<file path="src/rtl/uart_rx.sv">
// rtl/uart_rx.sv - 16x-oversampled UART receiver with framing-error flag
module uart_rx #(
    parameter int DBIT    = 8,
    parameter int SB_TICK = 16
) (
    input  logic            clk_i,
    input  logic            reset_i,
    input  logic            rx_i,
    input  logic            s_tick_i,
    output logic [DBIT-1:0] dout_o,
    output logic            rx_done_tick_o,
    output logic            frame_err_o
);

    localparam int SW = (SB_TICK > 16) ? 5 : 4;
    localparam int NW = $clog2(DBIT);

    typedef enum logic [1:0] {IDLE, START, DATA, STOP} state_t;

    state_t          state_r, state_n;
    logic [SW-1:0]   s_r, s_n;
    logic [NW-1:0]   n_r, n_n;
    logic [DBIT-1:0] b_r, b_n;
    logic [DBIT-1:0] dout_n;
    logic            ferr_n, done_n;
    logic            rx_meta, rx_s;

    // Line idles high, so the synchronizer resets to 1 to avoid a false start bit.
    always_ff @(posedge clk_i or negedge reset_i) begin
        if (!reset_i) begin
            rx_meta <= 1'b1;
            rx_s    <= 1'b1;
        end else begin
            rx_meta <= rx_i;
            rx_s    <= rx_meta;
        end
    end

    always_ff @(posedge clk_i or negedge reset_i) begin
        if (!reset_i) begin
            state_r        <= IDLE;
            s_r            <= '0;
            n_r            <= '0;
            b_r            <= '0;
            dout_o         <= '0;
            frame_err_o    <= 1'b0;
            rx_done_tick_o <= 1'b0;
        end else begin
            state_r        <= state_n;
            s_r            <= s_n;
            n_r            <= n_n;
            b_r            <= b_n;
            dout_o         <= dout_n;
            frame_err_o    <= ferr_n;
            rx_done_tick_o <= done_n;
        end
    end

    always_comb begin
        state_n = state_r;
        s_n     = s_r;
        n_n     = n_r;
        b_n     = b_r;
        dout_n  = dout_o;
        ferr_n  = frame_err_o;
        done_n  = 1'b0;
        case (state_r)
            IDLE: begin
                if (!rx_s) begin
                    state_n = START;
                    s_n     = '0;
                end
            end
            START: begin
                // Re-check the line at mid start bit; a high level here is a glitch.
                if (s_tick_i) begin
                    if (s_r == SW'(7)) begin
                        if (!rx_s) begin
                            state_n = DATA;
                            s_n     = '0;
                            n_n     = '0;
                        end else begin
                            state_n = IDLE;
                        end
                    end else begin
                        s_n = s_r + SW'(1);
                    end
                end
            end
            DATA: begin
                if (s_tick_i) begin
                    if (s_r == SW'(15)) begin
                        s_n = '0;
                        b_n = {rx_s, b_r[DBIT-1:1]};
                        if (n_r == NW'(DBIT - 1)) begin
                            state_n = STOP;
                        end else begin
                            n_n = n_r + NW'(1);
                        end
                    end else begin
                        s_n = s_r + SW'(1);
                    end
                end
            end
            STOP: begin
                if (s_tick_i) begin
                    if (s_r == SW'(SB_TICK - 1)) begin
                        state_n = IDLE;
                        dout_n  = b_r;
                        ferr_n  = ~rx_s;
                        done_n  = 1'b1;
                    end else begin
                        s_n = s_r + SW'(1);
                    end
                end
            end
            default: state_n = IDLE;
        endcase
    end

endmodule
</file>
<file path="config.mk">
export PLATFORM = asap7
export DESIGN_NAME = uart_rx
export DESIGN_NICKNAME = d
export VERILOG_FILES = /design/src/rtl/uart_rx.sv
export SDC_FILE = /design/constraint.sdc
export NUM_CORES = 1
export LEC_CHECK = 0
export BUFFER_PORTS_ARGS = -buffer_cell BUFx2_ASAP7_75t_R
export CAP_MARGIN = 25
export CORE_AREA = 1 1 7.8 8
export CORNER = BC
export DETAILED_ROUTE_END_ITERATION = 6
export DIE_AREA = 0 0 8.8 9
export PLACE_DENSITY = 0.76
export SYNTH_ARGS = -nofsm -noshare
export SYNTH_HDL_FRONTEND = slang
export SYNTH_SLANG_ARGS = --single-unit
</file>
<file path="constraint.sdc">
# times in ps, capacitances in fF
create_clock -name clk_i -period 250 [get_ports clk_i]
set_input_delay 12.5 -clock clk_i [delete_from_list [all_inputs] [get_ports clk_i]]
set_output_delay 12.5 -clock clk_i [all_outputs]
set_load 2 [all_outputs]
</file>
==> qor.txt, run 1 <==
outcome - completed
Worst Max-Slew Pin Slew - 82.8 ps
Inserted Clock Buffers - 5
critical path capture point type - flip-flop
Iteration-0 DRC Markers - 42
M4 Routed Length - 30 um
RSZ-0062 raised after global routing - no
Finished Core Util - 57.5%
crit path cell chain - OR5x1 -> OR3x2 -> INVx5 -> AND2x2 -> AO21x1
Mapped Area - 21.8 sq um
Die W - 8.80 um
first-pass GRT wire length - 557 um
M3 Routed Length - 168 um
die area - 79.2 sq um
routed len/inst - 1.38 um
gr ovfl total - 0
fraction of layout cells with a size suffix above 1 - 32.0%
DRT M2 WL - 127 um
drt drc - 0
Max Cap Viol - 0
CTS Hold Bufs - 6
FF-to-FF setup slack - 47 ps
core box area - 45.6 sq um
Leak Pwr - 12.0 nW
fin crit period - 203 ps
clk root buf - BUFx2
buffer count from post-CTS setup fixing - 0
crit-path max FO - 18
Warnings, synthesis - 1
P per Cell Area - 22,500 nW/um^2
CTS sink cnt - 29
clock latency at the later pin of the worst-skew pair - 37 ps
Filler cells - 253
setup violators final - 0
H-tree depth - 2
largest buffer count on any clock path - 2
maximum VDD drop - 4680 uV
Tightest Hold Check Type - input pin to asynchronous set/reset pin
largest net degree at the start of global routing - 26
total track usage - 5.60%
Placer Congestion - 0.514
Mapped Cells - 145
ANT cells - 0
nets@finish - 200
post-synthesis sequential area ratio - 50.4%
Slew Limit Fails - 0
Slew headroom - 74.1%
Cell variety after synth - 30
Initial Util - 47.8%
Site Rows - 25
Post-CTS Resized - 0
CP max stage delay - 60 ps
Final HPWL DP - 253 um
Peak Freq - 4920 MHz
startpoint class of the critical path - flip-flop
Reg clk slew, reported paths - 21 ps
die height - 9 um
DRT Wirelength - 340 um
Tcrit/Tclk final - 81.3%
CP arrival - 228 ps
setup_tns - 0 ps
Worst Clk Skew - 3.62 ps
DRT Pass-1 Iters - 2
syn_area_per_cell - 0.150 sq um
FF+latch count, synth - 29
Hold Vio Cnt, Final - 0
vias per std cell - 5.97
antenna-violating nets left - 0
buffer and inverter count on the worst path - 1
P&R area growth vs syn - 20.3%
Largest delay share family, worst path - simple AND/OR/NAND/NOR gates
placed cells - 233
CTS tree - built
CP max-delay cell - DFFASRHQNx1
vias in the first global route - 1,311
critical path required time - 275 ps
total number of vias - 1,474
top layer in use - M5
crit path kind - flip-flop to flip-flop
IO Pins - 14
Non-Filler Instances - 247
IO Port Bufs - 13
## power breakdown
group,internal [W],switching [W]
clock network,0.0000579,0.0000629
logic,0.000114,0.000113
registers,0.000195,0.0000461
total,0.000367,0.000222
## tightest hold or removal path, delay by kind of cell
family                 cells  cell delay [ps]
buffers and inverters      3               57
## final cells by class
class / count / area, sq um / area share [%]
clock buffers: 6 / 0.598 / 2.28
repair buffers: 21 / 1.56 / 5.95
flip-flops and latches: 29 / 11.0 / 41.9
clock inverters: 2 / 0.146 / 0.556
inverters: 23 / 1.06 / 4.06
tie cells: 29 / 1.27 / 4.84
well taps: 50 / 1.46 / 5.56
multi-input cells: 87 / 9.13 / 34.8
## registers in the layout, summed over array words and instances (netlist names)
register	count
n_r	3
b_r	8
frame_err_o	1
rx_meta	1
rx_done_tick_o	1
dout_o	8
state_r	2
rx_s	1
s_r	4
## Yosys cell counts, drive strengths merged
| cell type | number | area, sq um |
|---|---|---|
| INV | 23 | 1.06 |
| TIEHI | 1 | 0.0437 |
| OA21 | 13 | 1.33 |
| AND5 | 2 | 0.233 |
| OA22 | 1 | 0.146 |
| OR2 | 1 | 0.0875 |
| AOI21 | 7 | 0.816 |
| NOR2 | 1 | 0.0875 |
| OR5 | 2 | 0.233 |
| OA211 | 3 | 0.350 |
| AO211 | 1 | 0.233 |
| OAI21 | 2 | 0.233 |
| AOI211 | 1 | 0.175 |
| XNOR2 | 1 | 0.160 |
| OR3 | 4 | 0.365 |
| DFFASRHQN | 29 | 11.0 |
| NAND2 | 13 | 1.20 |
| OR4 | 4 | 0.408 |
| NOR3 | 2 | 0.321 |
| AO21 | 9 | 0.787 |
| AND4 | 3 | 0.306 |
| BUF | 5 | 0.569 |
| AND2 | 11 | 0.962 |
| AO221 | 3 | 0.437 |
| AND3 | 3 | 0.262 |
## cell families after synthesis
group                  count (synthesis)  synth area share [%]
flip-flops                            29                  50.4
AO/OA/AOI/OAI                         40                  20.7
XOR/XNOR                               1                 0.736
other                                  1                 0.201
AND/OR/NAND/NOR                       46                  20.5
buffers and inverters                 28                  7.49
## placed cells by master, fill, tap and decap left out, drive strengths merged
cell type,instances
AND2,11
AND3,3
AND4,3
AND5,2
AO21,9
AO211,1
AO221,3
AOI21,7
AOI211,1
BUF,27
DFFASRHQN,29
INV,25
NAND2,13
NOR2,1
NOR3,2
OA21,13
OA211,3
OA22,1
OAI21,2
OR2,1
OR3,4
OR4,4
OR5,2
TIEHI,29
XNOR2,1
## layer usage
metal  up-vias  GRT usage (%)
M2         819           12.2
M5           0           2.76
M3          70           10.7
M1         565              -
M4          20           2.03
M7           -              0
M6           0              0
## through the flow
step           hold slack, ps  setup slack [ps]  total power (W)  area, sq um
5_1_grt                  6.06              42.6         0.000608         26.2
4_1_cts                  7.16              48.0         0.000590         26.2
3_5_place_dp             13.7              50.5         0.000468         25.0
3_3_place_gp             13.6              52.8         0.000463         25.0
6_report                 7.04              46.9         0.000589         26.2
2_1_floorplan           -13.3              59.6         0.000433         23.0
## worst paths after layout
kind | start | end | cells past startpoint
worst max-delay path | s_r[0] | frame_err_o | 5
worst min-delay path | reset_i | n_r[2] | 3
worst max register to register | s_r[0] | frame_err_o | 5
worst min register to register | rx_meta | rx_s | 1
max in group asynchronous | reset_i | s_r[0] | 4
min in group clk_i | rx_i | rx_meta | 4
No activity file was read; power rests on OpenSTA's default activity.
==> inputs of run 2 (changes only) <==
clock period = 190 ps   (was 250 ps; I/O delays follow)
==> run 2 against run 1 <==
  * Clock power rose by 62%
  * Flip-flop and latch count unchanged
  * Non-clock buffer count is 8 higher
  * First-iteration DRC count shrank 7.1%
  * Combinational power up 49%
  * Critical path type unchanged
==> qor.txt, run 2 (synthesis gave the netlist of run 1 again) <==
outcome - completed
gr ovfl total - 0 (unchanged)
FF-to-FF setup slack - 8 ps (-39 ps)
CTS Hold Bufs - 7 (+1)
Inserted Clock Buffers - 5 (unchanged)
CP max-delay cell - DFFASRHQNx1
crit path kind - flip-flop to flip-flop
Die W - 8.80 um (unchanged)
Worst Max-Slew Pin Slew - 62.0 ps (-20.8 ps)
DRT Wirelength - 352 um (+3.5%)
DRT Pass-1 Iters - 2 (unchanged)
NetSw - 0.000288 W (+29%)
die area - 79.2 sq um (unchanged)
crit-path max FO - 9 (-9)
Filler cells - 240 (-5.1%)
clk root buf - BUFx2
clock power share - 23.7% (+3.2 points)
vias per std cell - 5.90 (-1.2%)
largest buffer count on any clock path - 2 (unchanged)
Tcrit/Tclk final - 95.9% (+15 points)
Finished Core Util - 59.5% (+2.0 points)
buffer count from post-CTS setup fixing - 0 (unchanged)
Comb pwr share - 41.1% (+2.5 points)
total number of vias - 1,504 (+2.0%)
Post-CTS Resized - 0 (unchanged)
nets@finish - 208 (+4.0%)
core box area - 45.6 sq um (unchanged)
Sw Ratio - 34.7% (-3.0 points)
area of the multi-input gates - 9.13 sq um (unchanged)
CP max stage delay - 64 ps (+4 ps)
IO Port Bufs - 13 (unchanged)
final worst slack - 7.84 ps (-39.0 ps)
IO Pins - 14 (unchanged)
Final HPWL DP - 260 um (+2.8%)
Tightest Hold Check Type - input pin to flip-flop
Worst Clk Skew - 2.70 ps (-0.920 ps)
Leak Pwr - 13.1 nW (+8.4%)
CTS sink cnt - 29 (unchanged)
P&R area growth vs syn - 24.3%
Slew Limit Fails - 0 (unchanged)
FF+latch area - 11.0 sq um (unchanged)
crit path cell chain - INVx1 -> AO211x2 -> AND4x1 -> XNOR2x2
critical path capture point type - flip-flop
drt drc - 0 (unchanged)
maximum VDD drop - 8860 uV (+89%)
die height - 9 um (unchanged)
ANT cells - 0 (unchanged)
routed len/inst - 1.38 um (+0.28%)
Placer Congestion - 0.511 (-0.53%)
H-tree depth - 2 (unchanged)
final instance area - 27.1 sq um (+3.4%)
Iteration-0 DRC Markers - 39 (-7.1%)
Design Power - 0.000828 W (+41%)
first-pass GRT wire length - 604 um (+8.4%)
Largest delay share family, worst path - flip-flops
antenna-violating nets left - 0 (unchanged)
largest net degree at the start of global routing - 21 (-19%)
Initial Util - 47.8% (unchanged)
clock latency at the later pin of the worst-skew pair - 36 ps (about the same)
total track usage - 5.96% (+0.36 points)
critical path required time - 213 ps (-62 ps)
Hold Vio Cnt, Final - 0 (unchanged)
Slew headroom - 80.6% (+6.5 points)
startpoint class of the critical path - flip-flop
CTS tree - built
Max Cap Viol - 0 (unchanged)
register share of total power - 35.2% (-5.7 points)
Reg clk slew, reported paths - 20 ps (about the same)
Pint - 0.000540 W (+47%)
fin crit period - 182 ps (-21.0 ps)
P per Cell Area - 30,500 nW/um^2 (+36%)
setup violators final - 0 (unchanged)
DP Area - 25.6 sq um (+2.4%)
buffer and inverter count on the worst path - 1 (unchanged)
fraction of layout cells with a size suffix above 1 - 34.6% (+2.7 points)
most frequent cells in the layout - DFFASRHQNx1, TIEHIx1, BUFx2
Placement Setup Slack - 13.3 ps (-37.2 ps)
Site Rows - 25 (unchanged)
setup_tns - 0 ps (unchanged)
vias in the first global route - 1,394 (+6.3%)
RSZ-0062 raised after global routing - no
top flop regs - b_r: 8 flops, dout_o: 8 flops, s_r: 4 flops
Peak Freq - 5490 MHz (+12%)
CP arrival - 205 ps (-23 ps)
-- run 2: cell types whose count changed in the layout (fill, tap and decap cells not counted), sizes merged --
cell | previous run | this run
BUF | 27 | 37
INV | 25 | 23
-- run 2: worst paths after layout --
path	endpoint	cells past startpoint	startpoint
worst max-delay path	state_r[0]	4	state_r[1]
worst min-delay path	rx_meta	4	rx_i
worst max register to register	state_r[0]	4	state_r[1]
worst min register to register	rx_s	1	rx_meta
max in group asynchronous	b_r[5]	5	reset_i
min in group asynchronous	s_r[1]	4	reset_i
-- run 2: power by group through the flow --
stage | Combinational, W | Sequential (W) | Clock, W
floorplan | 0.000265 | 0.000305 | 0
global placement | 0.000329 | 0.000297 | 0
detailed placement | 0.000334 | 0.000298 | 0
CTS | 0.000338 | 0.000292 | 0.000200
global route | 0.000352 | 0.000295 | 0.000206
finish | 0.000340 | 0.000292 | 0.000196
-- run 2: stage by stage --
stage          hold WS (ps)  cells
2_1_floorplan         -16.3    173
3_3_place_gp           10.6    240
3_5_place_dp           10.6    240
4_1_cts                4.65    255
5_1_grt                3.96    255
6_report               5.72    255
-- run 2: per-layer routing --
metal  global-route usage, %  vias to the layer above  routed length (um)
M1                         -                      581                   -
M2                      13.1                      828                 129
M3                      11.9                       83                 179
M4                      2.34                       12                  34
M5                      1.74                        0                   9
M6                         0                        0                   0
M7                         0                        -                   0
-- run 2: worst reg2reg max path, stage by stage (launching register included) --
cell         delay (ps)
DFFASRHQNx1          64
INVx1                31
AO211x2              27
AND4x1               25
XNOR2x2              22
-- run 2: final cells by class --
| type | instances | area share (%) |
|---|---|---|
| repair buffers | 29 | 8.28 |
| clock buffers | 8 | 3.50 |
| well taps | 50 | 5.38 |
| tie cells | 29 | 4.68 |
| multi-input cells | 87 | 33.7 |
| inverters | 23 | 3.93 |
| flip-flops and latches | 29 | 40.6 |
==> inputs of run 3 (changes only) <==
REMOVE_ABC_BUFFERS = 1   (was unset)
==> run 3 against run 2 <==
  * Power down 5.5%
  * Routed wire length down 2.6%
  * Clock power down 19%
  * Die area unchanged
  * Clock-buffer cell count down 2
  * Cell count down 0.78%
  * Worst hold slack worse by 3.5 ps
  * Critical path depth up 1
  * Cell area down 1.2%
  * Critical endpoint is now frame_err_o
  * Largest power group unchanged
==> qor.txt, run 3 (synthesis gave the netlist of run 1 again) <==
final worst slack - 7.38 ps (-0.461 ps)
Critical Path Stages - 5 (+1)
P per Cell Area - 29,200 nW/um^2 (-4.3%)
Reg clk slew, reported paths - 21 ps (about the same)
antenna-violating nets left - 0 (unchanged)
Iteration-0 DRC Markers - 30 (-23%)
total number of vias - 1,448 (-3.7%)
clk root buf - BUFx2
final instance area - 26.8 sq um (-1.2%)
vias per std cell - 5.72 (-3.0%)
RR Endpoint - frame_err_o
CTS tree - built
Slew Limit Fails - 0 (unchanged)
Leak Pwr - 12.7 nW (-2.4%)
largest buffer count on any clock path - 2 (unchanged)
CTS sink cnt - 29 (unchanged)
Placement Setup Slack - 11.3 ps (-2.04 ps)
buffer and inverter count on the worst path - 1 (unchanged)
Slew headroom - 75.2% (-5.4 points)
Largest delay share family, worst path - simple AND/OR/NAND/NOR gates
Worst R2R Path Depth - 5 (+1)
die height - 9 um (unchanged)
placed cells - 238 (-0.83%)
crit path kind - flip-flop to flip-flop
startpoint class of the critical path - flip-flop
crit path cell chain - OR5x1 -> OR3x2 -> INVx5 -> AND2x2 -> AO21x1
P&R area growth vs syn - 22.9%
CTS Hold Bufs - 7 (unchanged)
DRT Wirelength - 343 um (-2.6%)
largest net degree at the start of global routing - 25 (+19%)
DRT Pass-1 Iters - 2 (unchanged)
setup violators final - 0 (unchanged)
routed len/inst - 1.36 um (-1.8%)
DP Area - 25.5 sq um (-0.45%)
RSZ-0062 raised after global routing - no
CP max-delay cell - DFFASRHQNx1
Peak Freq - 5480 MHz (-0.25%)
Final HPWL DP - 255 um (-1.7%)
ANT cells - 0 (unchanged)
FF-to-FF setup slack - 7 ps (about the same)
crit-path max FO - 18 (+9)
H-tree depth - 2 (unchanged)
CP max stage delay - 56 ps (-8 ps)
drt drc - 0 (unchanged)
outcome - completed
Max Cap Viol - 0 (unchanged)
fin crit period - 183 ps (+0.461 ps)
top flop regs - b_r: 8 flops, dout_o: 8 flops, s_r: 4 flops
Worst Max-Slew Pin Slew - 79.2 ps (+17.2 ps)
vias in the first global route - 1,248 (-10%)
most frequent cells in the layout - DFFASRHQNx1, TIEHIx1, BUFx2
Initial Util - 47.8% (unchanged)
IO Pins - 14 (unchanged)
maximum VDD drop - 4900 uV (-45%)
Hold Vio Cnt, Final - 0 (unchanged)
gr ovfl total - 0 (unchanged)
die area - 79.2 sq um (unchanged)
Placer Congestion - 0.481 (-5.9%)
Tightest Hold Check Type - input pin to asynchronous set/reset pin
CP arrival - 206 ps (about the same)
Site Rows - 25 (unchanged)
critical path capture point type - flip-flop
core box area - 45.6 sq um (unchanged)
Worst Clk Skew - 2.66 ps (-0.0392 ps)
critical path required time - 213 ps (about the same)
Post-CTS Resized - 0 (unchanged)
Inserted Clock Buffers - 5 (unchanged)
first-pass GRT wire length - 568 um (-6.0%)
Non-Filler Instances - 253 (-0.78%)
FF-to-FF Start - s_r[2]
fraction of layout cells with a size suffix above 1 - 34.0% (-0.64 points)
Die W - 8.80 um (unchanged)
nets@finish - 206 (-0.96%)
Tcrit/Tclk final - 96.1% (+0.24 points)
buffer count from post-CTS setup fixing - 0 (unchanged)
total track usage - 5.77% (-0.19 points)
clock latency at the later pin of the worst-skew pair - 36 ps (about the same)
IO Port Bufs - 13 (unchanged)
==> run 3: changes by cell type in the layout (fill, tap and decap cells not counted), sizes merged <==
cell,previous run,this run
BUF,37,33
INV,23,25
==> run 3: cell type report <==
class                      instances  area [sq um]
clock buffer                       6         0.598
clock inverter                     2         0.146
fill                             243          18.8
inverter                          23          1.06
multi-input combinational         87          9.13
sequential                        29          11.0
tap                               50          1.46
tie                               29          1.27
timing repair buffer              27          2.13
==> run 3: metal layers <==
metal  GRT usage, %  vias to the layer above  wire length, um
M1                -                      577                -
M7                0                        -                0
M3             10.3                       46              166
M6                0                        0                0
M5             2.87                        0               14
M4             1.88                       14               23
M2             13.5                      811              139
==> run 3: how the worst max path moves through the flow <==
stage | endpoint | from | slack [ps]
floorplan | frame_err_o | state_r[0] | -12
global placement | frame_err_o | s_r[2] | 14
detailed placement | frame_err_o | s_r[2] | 11
CTS | frame_err_o | s_r[2] | 8
global route | frame_err_o | s_r[2] | 4
finish | frame_err_o | s_r[2] | 7
==> run 3: metrics by stage <==
stage | total power, W | TNS, ps | hold slack (ps) | utilization [%]
floorplan | 0.000556 | -30.8 | -16.3 | -
global placement | 0.000620 | 0 | 10.7 | 56.0
detailed placement | 0.000625 | 0 | 10.8 | 56.0
CTS | 0.000786 | 0 | 0.839 | 58.8
global route | 0.000810 | 0 | 1.58 | 58.8
finish | 0.000783 | 0 | 2.26 | 58.8
==> run 3: worst min-delay path, stage by stage <==
cell and delay [ps]:
BUFx2 10, BUFx2 11, BUFx2 11, BUFx2 19
==> run 3: where the power goes <==
group,switching [W],internal [W],total [W],leakage [nW]
clock,0.0000822,0.0000762,0.000158,0.544
combinational,0.000171,0.000165,0.000336,8.80
sequential,0.0000362,0.000252,0.000288,3.41
